===== config.mk =====
export PLATFORM = ihp-sg13g2
export DESIGN_NAME = audio_dac_tx
export DESIGN_NICKNAME = d
export VERILOG_FILES = /design/src/rtl/audio_dac_tx.sv
export SDC_FILE = /design/constraint.sdc
export NUM_CORES = 1
export LEC_CHECK = 0
export BUFFER_PORTS_ARGS = -buffer_cell sg13g2_buf_2
export CAP_MARGIN = 0
export CORE_MARGIN = 22
export CORE_UTILIZATION = 45
export CTS_BUF_LIST = sg13g2_buf_4
export DETAILED_ROUTE_END_ITERATION = 10
export HOLD_SLACK_MARGIN = 0.03
export PLACE_DENSITY = 0.73
export SYNTH_ARGS = -nofsm -noshare
export SYNTH_HDL_FRONTEND = slang
export SYNTH_SLANG_ARGS = --single-unit

===== constraint.sdc =====
create_clock -name clk -period 1 [get_ports clk]
set_input_delay 0.2 -clock clk [delete_from_list [all_inputs] [get_ports clk]]
set_output_delay 0.2 -clock clk [all_outputs]
set_load 0.01 [all_outputs]

===== src/rtl/audio_dac_tx.sv =====
// Sends one 16-bit frame per 12-bit audio sample to a DAC121S101-class DAC, MSB first.
// A single holding register keeps one sample while the current frame is still shifting.
module audio_dac_tx #(
  parameter int CLK_DIV   = 4,
  parameter int TWOS_COMP = 0
) (
  input  logic        clk,
  input  logic        rst,
  input  logic [11:0] sample_in,
  input  logic        sample_valid,
  output logic        dac_sclk,
  output logic        dac_sync_n,
  output logic        dac_din,
  output logic        busy,
  output logic        frame_done,
  output logic        overrun
);
  localparam int DW = (CLK_DIV > 1) ? $clog2(CLK_DIV) : 1;
  localparam logic [DW-1:0] DIV_LAST = DW'(CLK_DIV - 1);
  localparam logic [DW-1:0] DIV_PRE  = DW'(CLK_DIV - 2);

  localparam logic [1:0] IDLE  = 2'd0;
  localparam logic [1:0] SHIFT = 2'd1;
  localparam logic [1:0] GAP   = 2'd2;

  logic [1:0]    state_q, state_d;
  logic [DW-1:0] div_q, div_d;
  logic [3:0]    bit_q, bit_d;
  logic [15:0]   shift_q, shift_d;
  logic [11:0]   hold_q, hold_d;
  logic          hold_valid_q, hold_valid_d;
  logic          sclk_q, sclk_d;
  logic          sync_n_q, sync_n_d;
  logic          busy_q, busy_d;
  logic          frame_done_q, frame_done_d;
  logic          overrun_q, overrun_d;

  logic [11:0] data_in;
  logic        div_wrap;

  // The holding register stores data already converted to offset binary.
  assign data_in  = {sample_in[11] ^ (TWOS_COMP != 0), sample_in[10:0]};
  assign div_wrap = (div_q == DIV_LAST);

  always_comb begin
    state_d      = state_q;
    div_d        = div_q;
    bit_d        = bit_q;
    shift_d      = shift_q;
    hold_d       = hold_q;
    hold_valid_d = hold_valid_q;
    sclk_d       = sclk_q;
    sync_n_d     = sync_n_q;
    frame_done_d = 1'b0;
    overrun_d    = 1'b0;

    case (state_q)
      IDLE: begin
        if (sample_valid) begin
          state_d  = SHIFT;
          shift_d  = {4'b0000, data_in};
          div_d    = '0;
          bit_d    = 4'd0;
          sclk_d   = 1'b1;
          sync_n_d = 1'b0;
        end
      end

      SHIFT: begin
        div_d = div_wrap ? '0 : div_q + 1'b1;
        // sclk_q low means we are in the second half of a bit period.
        if (div_wrap) begin
          if (sclk_q) begin
            sclk_d = 1'b0;
          end else if (bit_q == 4'd15) begin
            state_d  = GAP;
            sclk_d   = 1'b1;
            sync_n_d = 1'b1;
          end else begin
            sclk_d  = 1'b1;
            bit_d   = bit_q + 4'd1;
            shift_d = {shift_q[14:0], 1'b0};
          end
        end
        frame_done_d = !sclk_q && (bit_q == 4'd15) && (div_q == DIV_PRE);
        if (sample_valid) begin
          hold_d       = data_in;
          hold_valid_d = 1'b1;
          overrun_d    = hold_valid_q;
        end
      end

      GAP: begin
        div_d = div_wrap ? '0 : div_q + 1'b1;
        if (div_wrap) begin
          if (hold_valid_q || sample_valid) begin
            state_d  = SHIFT;
            bit_d    = 4'd0;
            sync_n_d = 1'b0;
          end else begin
            state_d = IDLE;
          end
          // A pending sample goes first; a coincident strobe takes its place in holding.
          if (hold_valid_q) begin
            shift_d      = {4'b0000, hold_q};
            hold_valid_d = sample_valid;
            if (sample_valid) hold_d = data_in;
          end else if (sample_valid) begin
            shift_d = {4'b0000, data_in};
          end
        end else if (sample_valid) begin
          hold_d       = data_in;
          hold_valid_d = 1'b1;
          overrun_d    = hold_valid_q;
        end
      end

      default: state_d = IDLE;
    endcase

    busy_d = (state_d != IDLE);
  end

  always_ff @(posedge clk or negedge rst) begin
    if (!rst) begin
      state_q      <= IDLE;
      div_q        <= '0;
      bit_q        <= 4'd0;
      shift_q      <= 16'd0;
      hold_q       <= 12'd0;
      hold_valid_q <= 1'b0;
      sclk_q       <= 1'b1;
      sync_n_q     <= 1'b1;
      busy_q       <= 1'b0;
      frame_done_q <= 1'b0;
      overrun_q    <= 1'b0;
    end else begin
      state_q      <= state_d;
      div_q        <= div_d;
      bit_q        <= bit_d;
      shift_q      <= shift_d;
      hold_q       <= hold_d;
      hold_valid_q <= hold_valid_d;
      sclk_q       <= sclk_d;
      sync_n_q     <= sync_n_d;
      busy_q       <= busy_d;
      frame_done_q <= frame_done_d;
      overrun_q    <= overrun_d;
    end
  end

  assign dac_sclk   = sclk_q;
  assign dac_sync_n = sync_n_q;
  assign dac_din    = shift_q[15];
  assign busy       = busy_q;
  assign frame_done = frame_done_q;
  assign overrun    = overrun_q;
endmodule


==> metrics, run 1 <==
Psw=452 µW; Port Buffer Count=20; dpl ws=-0.0481 ns; Pre-Repair DR Iteration Count=4; Max Slew Vio Count=0; clk root buf=buf_4; predominant post-synthesis flop cell=dfrbpq_1; post-route ant nets=0; routed via count=1,649; CTS Buf Count=9; # DRC=0; Seq cells post-synth=42; Worst Path Class, Setup=flip-flop to flip-flop; WL/cell=22.7 µm; Final Routed Wirelength=6280 µm; wire length on Metal4=99 µm; maxcap violations=0; ratio of cells with drive above 1 in the final layout=0.275; pins over their fanout limit=0; Vias/cell=5.97; Mean Syn Cell Area=18.6 µm²; final non-filler cell total=276; # setup viols final=17; TAP cells=0; Starting Density=0.457; row count=24; RSZ-0062 raised after global routing=true; Clock power frac=0.229; Final WS setup=-0.0503 ns; synth warn=1; core area=8270 µm²; DR top layer=Metal4; Final Cycle Share=1.05; Sink Count=42; Final Hold Violating Endpoints=0; Mapped Nets=218; power density cells=691 nW/µm²; GP Congestion=0.463; Clock Latency Late Sink=0.23 ns; sequential area share after synthesis=0.544; worst slew pin tran=0.222 ns; R2R depth=7; Fillers=464; failing checks=negative setup slack; ranking of synthesized cells by area=dfrbpq_1 54%, o21ai_1 6.5%, mux2_1 5.8%, a221oi_1 4.6%, a21oi_1 3.6%; total gr overflow=0; GRT Util Overall=0.0504; ant diodes=0; Max Fclk=0.952 GHz; Netlist cell types=32; Mapped Area=3780 µm²; initial drt markers=117; hold slack=0.174 ns; Slew HR=0.911; worst hold path class=input port to flip-flop; fin crit period=1.05 ns; Req. time, crit path=1.09 ns; Final HPWL DP=4770 µm; Seq pwr share=0.730; Post-Synthesis Cells=203; CP arrival=1.14 ns; count leader, synth=dfrbpq_1; initial antenna violation count=0; Worst setup SP type=flip-flop; H-Tree Depth=3; first-pass GRT wire length=10,100 µm; Crit Path Max Fanout=7; switching share of power=0.144; vias in the first global route=1,713; Comb power frac=0.041; Critical Path End Type=flip-flop; largest net degree at the start of global routing=9; Hold Path Depth=2; status=finished with violations; setup TNS=-0.391 ns; # IOs=21; clock-pin slew on the worst setup and hold paths=0.04 ns; post-layout util=0.551; CTS Hold Buffers Added=0; Max Root-Sink Buffers=2; height of the die=136 µm; Metal3 wire len=2750 µm; synth cell count leaders=42 x dfrbpq_1, 27 x o21ai_1, 15 x a21oi_1, 15 x nand2_1, 14 x inv_1; P_int=2.70 mW; dominant cell type by area after synthesis=dfrbpq_1; static leakage=259 nW; fin nets=287; die width=136 µm; Placed Instances=253; Peak VDD IR=6.22 mV; area delta synth->final=20.5%; CTS tree=built; die area=18,400 µm²; clk_skew=0.00838 ns; area fraction of the dominant cell type after synthesis=0.544; Metal2 wire length=3430 µm
[worst max-delay path, cell delays in order, from the launching register on]
cell	delay [ns]
dfrbpq_2	0.22
buf_1	0.10
a21oi_1	0.11
o21ai_1	0.14
buf_2	0.13
buf_4	0.12
nand2_1	0.06
o21ai_1	0.04
[cell families (layout without fill, tap and decap cells)]
family                    count (synthesis)  in the layout  synth area share
and+or+nand+nor                          65             65             0.165
AOI/OAI and AO/OA                        59             59             0.163
DFF                                      42             42             0.544
buffers and inverters                    24             97            0.0663
muxes                                    12             12            0.0576
xor gates and xnor gates                  1              1           0.00384
[registers in the layout, indices dropped and copies added, names as in the netlist, 2 cells and up]
register / flops
hold_q: 12
shift_q: 16
bit_q: 4
div_q: 2
state_q: 2
[power by group through the flow]
stage / clock network [mW] / registers [mW] / logic (mW)
after global placement: 0 / 2.32 / 0.125
after detailed placement: 0 / 2.32 / 0.126
after floorplan: 0 / 2.32 / 0.0547
after CTS: 0.743 / 2.30 / 0.128
after global routing: 0.802 / 2.30 / 0.139
final: 0.722 / 2.30 / 0.128
[metrics by stage]
step                      cell area [µm²]  power [mW]
after floorplan                      3780        2.37
after global placement               4220        2.45
after detailed placement             4220        2.45
after CTS                            4430        3.17
after global routing                 4560        3.24
final                                4560        3.15
[area by class of cell]
cell class                 instances  area (µm²)  share of cell area
sequential                        42        2060               0.453
clock inverter                     6        32.7             0.00717
inverter                          14        76.2              0.0167
clock buffer                       9         131              0.0287
multi-input combinational        137        1490               0.326
timing repair buffer              68         767               0.168
[cell usage in the layout (no fill, tap or decap), drive strengths merged, types with 3 or more instances in the layout]
cell / n
nand3: 7
a22oi: 3
nand2b: 4
a21oi: 15
buf: 77
inv: 20
and2: 13
dfrbpq: 42
o21ai: 27
a221oi: 12
mux2: 12
nand2: 26
nor2: 6
[metal layers]
layer	track usage	vias up
Metal1	-	894
Metal3	0.0806	22
Metal2	0.127	733
Metal5	0	-
Metal4	0	0
[worst paths after layout]
| kind | start | slack (ns) | end |
|---|---|---|---|
| min in group asynchronous | rst | 0.22 | shift_q[0]$_DFFE_PN0P_ |
| max reg2reg | state_q[1]$_DFF_PN0_ | -0.05 | shift_q[8]$_DFFE_PN0P_ |
| min reg2reg | shift_q[15]$_DFFE_PN0P_ | 0.29 | shift_q[15]$_DFFE_PN0P_ |
| min | sample_in[11] | 0.17 | hold_q[11]$_DFFE_PN0P_ |
| max in group asynchronous | rst | 0.48 | shift_q[3]$_DFFE_PN0P_ |
| max | state_q[1]$_DFF_PN0_ | -0.05 | shift_q[8]$_DFFE_PN0P_ |
[repair_timing]
item	CTS	global route
pin swaps	12	12
setup endpoints to repair	19	23
setup buffers	1	7
resized for setup	7	12
No activity file was read; power rests on OpenSTA's default activity.
==> inputs of run 2 (changes only) <==
--- a/config.mk
+++ b/config.mk
@@ -13,6 +13,7 @@
 export DETAILED_ROUTE_END_ITERATION = 10
 export HOLD_SLACK_MARGIN = 0.03
 export PLACE_DENSITY = 0.73
+export SKIP_CTS_REPAIR_TIMING = 1
 export SYNTH_ARGS = -nofsm -noshare
 export SYNTH_HDL_FRONTEND = slang
 export SYNTH_SLANG_ARGS = --single-unit
==> metrics, run 2 (synthesis gave the netlist of run 1 again) <==
setup TNS=-0.289 ns (+0.102 ns); Final Cycle Share=1.04 (-0.0143); CP arrival=1.13 ns (about the same); Slowest-stage cell, CP=dfrbpq_1; post-route ant nets=0 (unchanged); flop-to-flop setup slack=-0.04 ns (about the same); most frequent cells in the layout=39 x dfrbpq_1, 27 x o21ai_1, 26 x buf_2, 26 x buf_1, 20 x inv_1; Final WS setup=-0.0360 ns (+0.0143 ns); routed via count=1,626 (-1.4%); R2R Path End=shift_q[8]$_DFFE_PN0P_; Max Slew Vio Count=0 (unchanged); Crit Path Max Fanout=7 (unchanged); core area=8270 µm² (unchanged); vias in the first global route=1,688 (-1.5%); total gr overflow=0 (unchanged); Worst Path Class, Setup=flip-flop to flip-flop; H-Tree Depth=3 (unchanged); status=finished with violations; Largest regs=shift_q: 16 flops, hold_q: 12 flops, bit_q: 4 flops; die area=18,400 µm² (unchanged); static leakage=262 nW (+0.99%); final total power=3.15 mW (about the same); area delta synth->final=18.0%; R2R depth=6 (-1); Peak VDD IR=5.94 mV (-4.5%); clk_skew=0.00892 ns (+0.000543 ns); Most flops, register=shift_q; worst hold path class=input port to flip-flop; Slew HR=0.912 (about the same); Final HPWL DP=4770 µm (unchanged); grt peak-use layer=Metal2; most used cell, CP=o21ai_1; failing checks=negative setup slack; # IOs=21 (unchanged); TAP cells=0 (unchanged); Final Routed Wirelength=6190 µm (-1.5%); Port Buffer Count=20 (unchanged); Critical Path End Type=flip-flop; Max Root-Sink Buffers=2 (unchanged); Critical Path Start=bit_q[1]$_DFFE_PN0P_; die width=136 µm (unchanged); Sink Count=42 (unchanged); HP Start=sample_in[4]; Starting Density=0.457 (unchanged); Metal3 Use GR=0.0804 (-0.000197); final non-filler cell total=271 (-1.8%); slowest stage delay, CP=0.19 ns (-0.03 ns); GR Util Metal4=0 (unchanged); end of the critical path=shift_q[8]$_DFFE_PN0P_; Hold Path Depth=2 (unchanged); clk root buf=buf_4; first-pass GRT wire length=10,100 µm (-0.78%); Placed Instances=253 (unchanged); # DRC=0 (unchanged); Req. time, crit path=1.09 ns (about the same); worst slew pin tran=0.222 ns (-0.000836 ns); Vias/cell=6.00 (+0.42%); WL/cell=22.8 µm (+0.34%); reg2reg start=bit_q[1]$_DFFE_PN0P_; ratio of cells with drive above 1 in the final layout=0.266 (-0.00968); clock-pin slew on the worst setup and hold paths=0.05 ns (about the same); CTS tree=built; height of the die=136 µm (unchanged); Max Fclk=0.965 GHz (+1.4%); initial drt markers=118 (+0.85%); CTS Buf Count=9 (unchanged); largest net degree at the start of global routing=9 (unchanged); max reg flops=16 (unchanged); fin nets=282 (-1.7%); Pre-Repair DR Iteration Count=4 (unchanged); row count=24 (unchanged); Worst setup SP type=flip-flop; commonest non-fill, non-tap cell in the layout=dfrbpq_1; CP cell instances=and4_1 > nor4_2 > o21ai_1 > buf_4 > nand2_2 > o21ai_1; GP Congestion=0.463 (unchanged); maxcap violations=0 (unchanged); Clock Latency Late Sink=0.23 ns (about the same); pins over their fanout limit=0 (unchanged); ant diodes=0 (unchanged); initial antenna violation count=0 (unchanged); Final Hold Violating Endpoints=0 (unchanged); RSZ-0062 raised after global routing=true; power density cells=707 nW/µm² (+2.2%); fin crit period=1.04 ns (-0.0143 ns); GRT Util Overall=0.0499 (-0.000454); # setup viols final=13 (-4); Metal2 usage=0.125 (-0.00185)
run 2: cell types whose count changed in the layout (fill, tap and decap cells not counted), sizes merged:
cell,previous run,this run
buf,77,72
run 2: where the power goes:
group / internal, mW / switching, mW
Sequential: 2.28 / 0.0213
Combinational: 0.0708 / 0.0576
Clock: 0.348 / 0.374
run 2: worst max-delay path: cells and delay by family (launching register included):
family | cells | cell delay, ns
flip-flops | 1 | 0.19
buffers and inverters | 1 | 0.19
AND/OR/NAND/NOR | 3 | 0.30
AO/OA/AOI/OAI | 2 | 0.21
run 2: how the worst min path moves through the flow:
stage / endpoint / slack, ns
final: hold_q[4]$_DFFE_PN0P_ / 0.17
after global routing: hold_q[5]$_DFFE_PN0P_ / 0.15
after CTS: hold_q[11]$_DFFE_PN0P_ / 0.16
after detailed placement: shift_q[15]$_DFFE_PN0P_ / 0.28
after global placement: shift_q[14]$_DFFE_PN0P_ / 0.28
after floorplan: shift_q[3]$_DFFE_PN0P_ / 0.26
run 2: per-layer routing:
layer / wire [µm] / vias to the layer above
Metal3: 2760 / 13
Metal1: - / 884
Metal2: 3370 / 729
Metal4: 64 / 0
Metal5: 0 / -
run 2: final cells by class:
| type | count | area (µm²) |
|---|---|---|
| Fill cell | 477 | 3820 |
| Sequential cell | 42 | 2060 |
| Inverter | 14 | 76.2 |
| Timing Repair Buffer | 63 | 666 |
| Clock buffer | 9 | 131 |
| Clock inverter | 6 | 32.7 |
| Multi-Input combinational cell | 137 | 1490 |
run 2: stage by stage:
step | instance area [µm²] | utilization | worst slack (ns) | hold WS (ns)
6_report | 4460 | 0.539 | -0.0360 | 0.173
3_3_place_gp | 4220 | 0.510 | -0.0264 | 0.275
2_1_floorplan | 3780 | - | 0.0325 | 0.263
5_1_grt | 4460 | 0.539 | -0.110 | 0.152
3_5_place_dp | 4220 | 0.510 | -0.0481 | 0.277
4_1_cts | 4390 | 0.530 | -0.0623 | 0.164
==> inputs of run 3 (changes only) <==
--- a/config.mk
+++ b/config.mk
@@ -7,12 +7,15 @@
 export LEC_CHECK = 0
 export BUFFER_PORTS_ARGS = -buffer_cell sg13g2_buf_2
 export CAP_MARGIN = 0
+export CELL_PAD_IN_SITES_DETAIL_PLACEMENT = 1
+export CELL_PAD_IN_SITES_GLOBAL_PLACEMENT = 2
 export CORE_MARGIN = 22
-export CORE_UTILIZATION = 45
+export CORE_UTILIZATION = 38
 export CTS_BUF_LIST = sg13g2_buf_4
 export DETAILED_ROUTE_END_ITERATION = 10
 export HOLD_SLACK_MARGIN = 0.03
-export PLACE_DENSITY = 0.73
+export PLACE_DENSITY = 0.84
+export SETUP_SLACK_MARGIN = 0.1
 export SKIP_CTS_REPAIR_TIMING = 1
 export SYNTH_ARGS = -nofsm -noshare
 export SYNTH_HDL_FRONTEND = slang
==> metrics, run 3 (synthesis gave the netlist of run 1 again) <==
dpl ws=-0.0849 ns (-0.0367 ns); Clock Latency Late Sink=0.23 ns (about the same); H-Tree Depth=3 (unchanged); CP cell instances=buf_4 > nand2b_2 > nand3_1 > o21ai_1 > buf_2 > nand2_1 > o21ai_1; Final HPWL DP=5520 µm (+16%); first-pass GRT wire length=11,500 µm (+15%); Sequential Area=2070 µm² (+0.26%); routed via count=1,667 (+2.5%); maxcap violations=0 (unchanged); # setup viols final=19 (+6); power density cells=727 nW/µm² (+2.8%); cell area after layout=4390 µm² (-1.5%); slowest stage delay, CP=0.21 ns (+0.02 ns); clk_skew=0.00966 ns (+0.000746 ns); Req. time, crit path=1.10 ns (about the same); commonest non-fill, non-tap cell in the layout=dfrbpq_1; Slowest-stage cell, CP=dfrbpq_1; most frequent cells in the layout=36 x dfrbpq_1, 32 x buf_2, 28 x buf_1, 27 x o21ai_1, 21 x inv_1; multi-input logic area=1490 µm² (-0.24%); Buf/Inv on CP=2 (+1); die width=144 µm (+6.0%); Max Fclk=0.948 GHz (-1.7%); Final Hold Violating Endpoints=0 (unchanged); TAP cells=0 (unchanged); Most flops, register=shift_q; fin crit period=1.05 ns (+0.0184 ns); worst slew pin tran=0.196 ns (-0.0259 ns); row count=26 (+8.3%); most used cell, CP=o21ai_1; vias in the first global route=1,851 (+9.7%); pins over their fanout limit=0 (unchanged); Worst Path Class, Setup=flip-flop to flip-flop; Worst setup SP type=flip-flop; Peak VDD IR=7.69 mV (+30%); Sink Count=42 (unchanged); initial antenna violation count=0 (unchanged); total gr overflow=0 (unchanged); CTS tree=built; Largest regs=shift_q: 16 flops, hold_q: 12 flops, bit_q: 4 flops; die area=20,700 µm² (+12%); area delta synth->final=16.2%; Pre-Repair DR Iteration Count=4 (unchanged); # IOs=21 (unchanged); clock-pin slew on the worst setup and hold paths=0.05 ns (about the same); GRT Util Overall=0.0509 (+0.000965); max reg flops=16 (unchanged); Slew HR=0.922 (+0.0103); height of the die=144 µm (+6.0%); Worst path top cell family by delay=buffers and inverters; Final Routed Wirelength=7220 µm (+17%); Crit Path Max Fanout=8 (+1); largest net degree at the start of global routing=9 (unchanged); post-route ant nets=0 (unchanged); worst hold path class=input port to flip-flop; status=finished with violations; GP Congestion=0.469 (+1.3%); CTS Buf Count=9 (unchanged); static leakage=335 nW (+28%); # DRC=0 (unchanged); Starting Density=0.387 (-0.0698); CP arrival=1.15 ns (+0.02 ns); Fillers=655 (+37%); ratio of cells with drive above 1 in the final layout=0.266 (+0.000741); Max Slew Vio Count=0 (unchanged); failing checks=negative setup slack; Vias/cell=6.08 (+1.4%); Final WS setup=-0.0545 ns (-0.0184 ns); RSZ-0062 raised after global routing=true; Critical Path End Type=flip-flop; ant diodes=0 (unchanged); WL/cell=26.3 µm (+15%); fin nets=284 (+0.71%); setup TNS=-0.572 ns (-0.282 ns); Max Root-Sink Buffers=2 (unchanged); Port Buffer Count=20 (unchanged); initial drt markers=100 (-15%); core area=9770 µm² (+18%); clk root buf=buf_4; DP Area=4150 µm² (-1.6%); Final Cycle Share=1.05 (+0.0184)
## run 3: cell types whose count changed in the layout (fill, tap and decap cells not counted)
cell / delta
dfrbpq_1: -3
dfrbpq_2: +3
nand2_1: +3
nor2_2: -1
a21oi_2: +2
buf_2: +6
nor2_1: +1
inv_1: +1
a21oi_1: -2
nand2_2: -3
buf_1: +2
buf_8: -6
## run 3: through the flow
| stage | std cells | util | hold slack (ns) | total power [mW] |
|---|---|---|---|---|
| finish | 274 | 0.450 | 0.172 | 3.19 |
| global route | 274 | 0.450 | 0.144 | 3.29 |
| CTS | 269 | 0.443 | 0.159 | 3.22 |
| detailed placement | 253 | 0.425 | 0.279 | 2.45 |
| global placement | 253 | 0.425 | 0.272 | 2.45 |
| floorplan | 203 | - | 0.263 | 2.37 |
## run 3: worst register-to-register path, stage by stage, from the launching register on
cell      delay (ns)
dfrbpq_1        0.21
buf_4           0.13
nand2b_2        0.11
nand3_1         0.09
o21ai_1         0.09
buf_2           0.17
nand2_1         0.08
o21ai_1         0.05
## run 3: final timing paths
check	startpoint	slack, ns	to	cells after the start
worst min-delay path	sample_in[9]	0.17	hold_q[9]$_DFFE_PN0P_	2
worst min register to register	shift_q[15]$_DFFE_PN0P_	0.28	shift_q[15]$_DFFE_PN0P_	2
worst max-delay path	state_q[1]$_DFF_PN0_	-0.05	shift_q[9]$_DFFE_PN0P_	7
min in group asynchronous	rst	0.34	shift_q[5]$_DFFE_PN0P_	2
worst max register to register	state_q[1]$_DFF_PN0_	-0.05	shift_q[9]$_DFFE_PN0P_	7
max in group asynchronous	rst	0.51	bit_q[0]$_DFFE_PN0P_	2
## run 3: area by class of cell
class / count / share of cell area
inverters: 14 / 0.0173
clock inverters: 7 / 0.00867
repair buffers: 65 / 0.135
multi-input cells: 137 / 0.338
clock buffers: 9 / 0.0297
flip-flops and latches: 42 / 0.471
## run 3: where the power goes
group / internal [mW] / switching (mW)
Combinational: 0.0682 / 0.0591
Sequential: 2.28 / 0.0219
Clock: 0.352 / 0.414
## run 3: per-layer routing
| metal | track usage | wire length (µm) |
|---|---|---|
| Metal2 | 0.131 | 4020 |
| Metal3 | 0.0790 | 3090 |
| Metal5 | 0 | 0 |
| Metal4 | 0 | 112 |
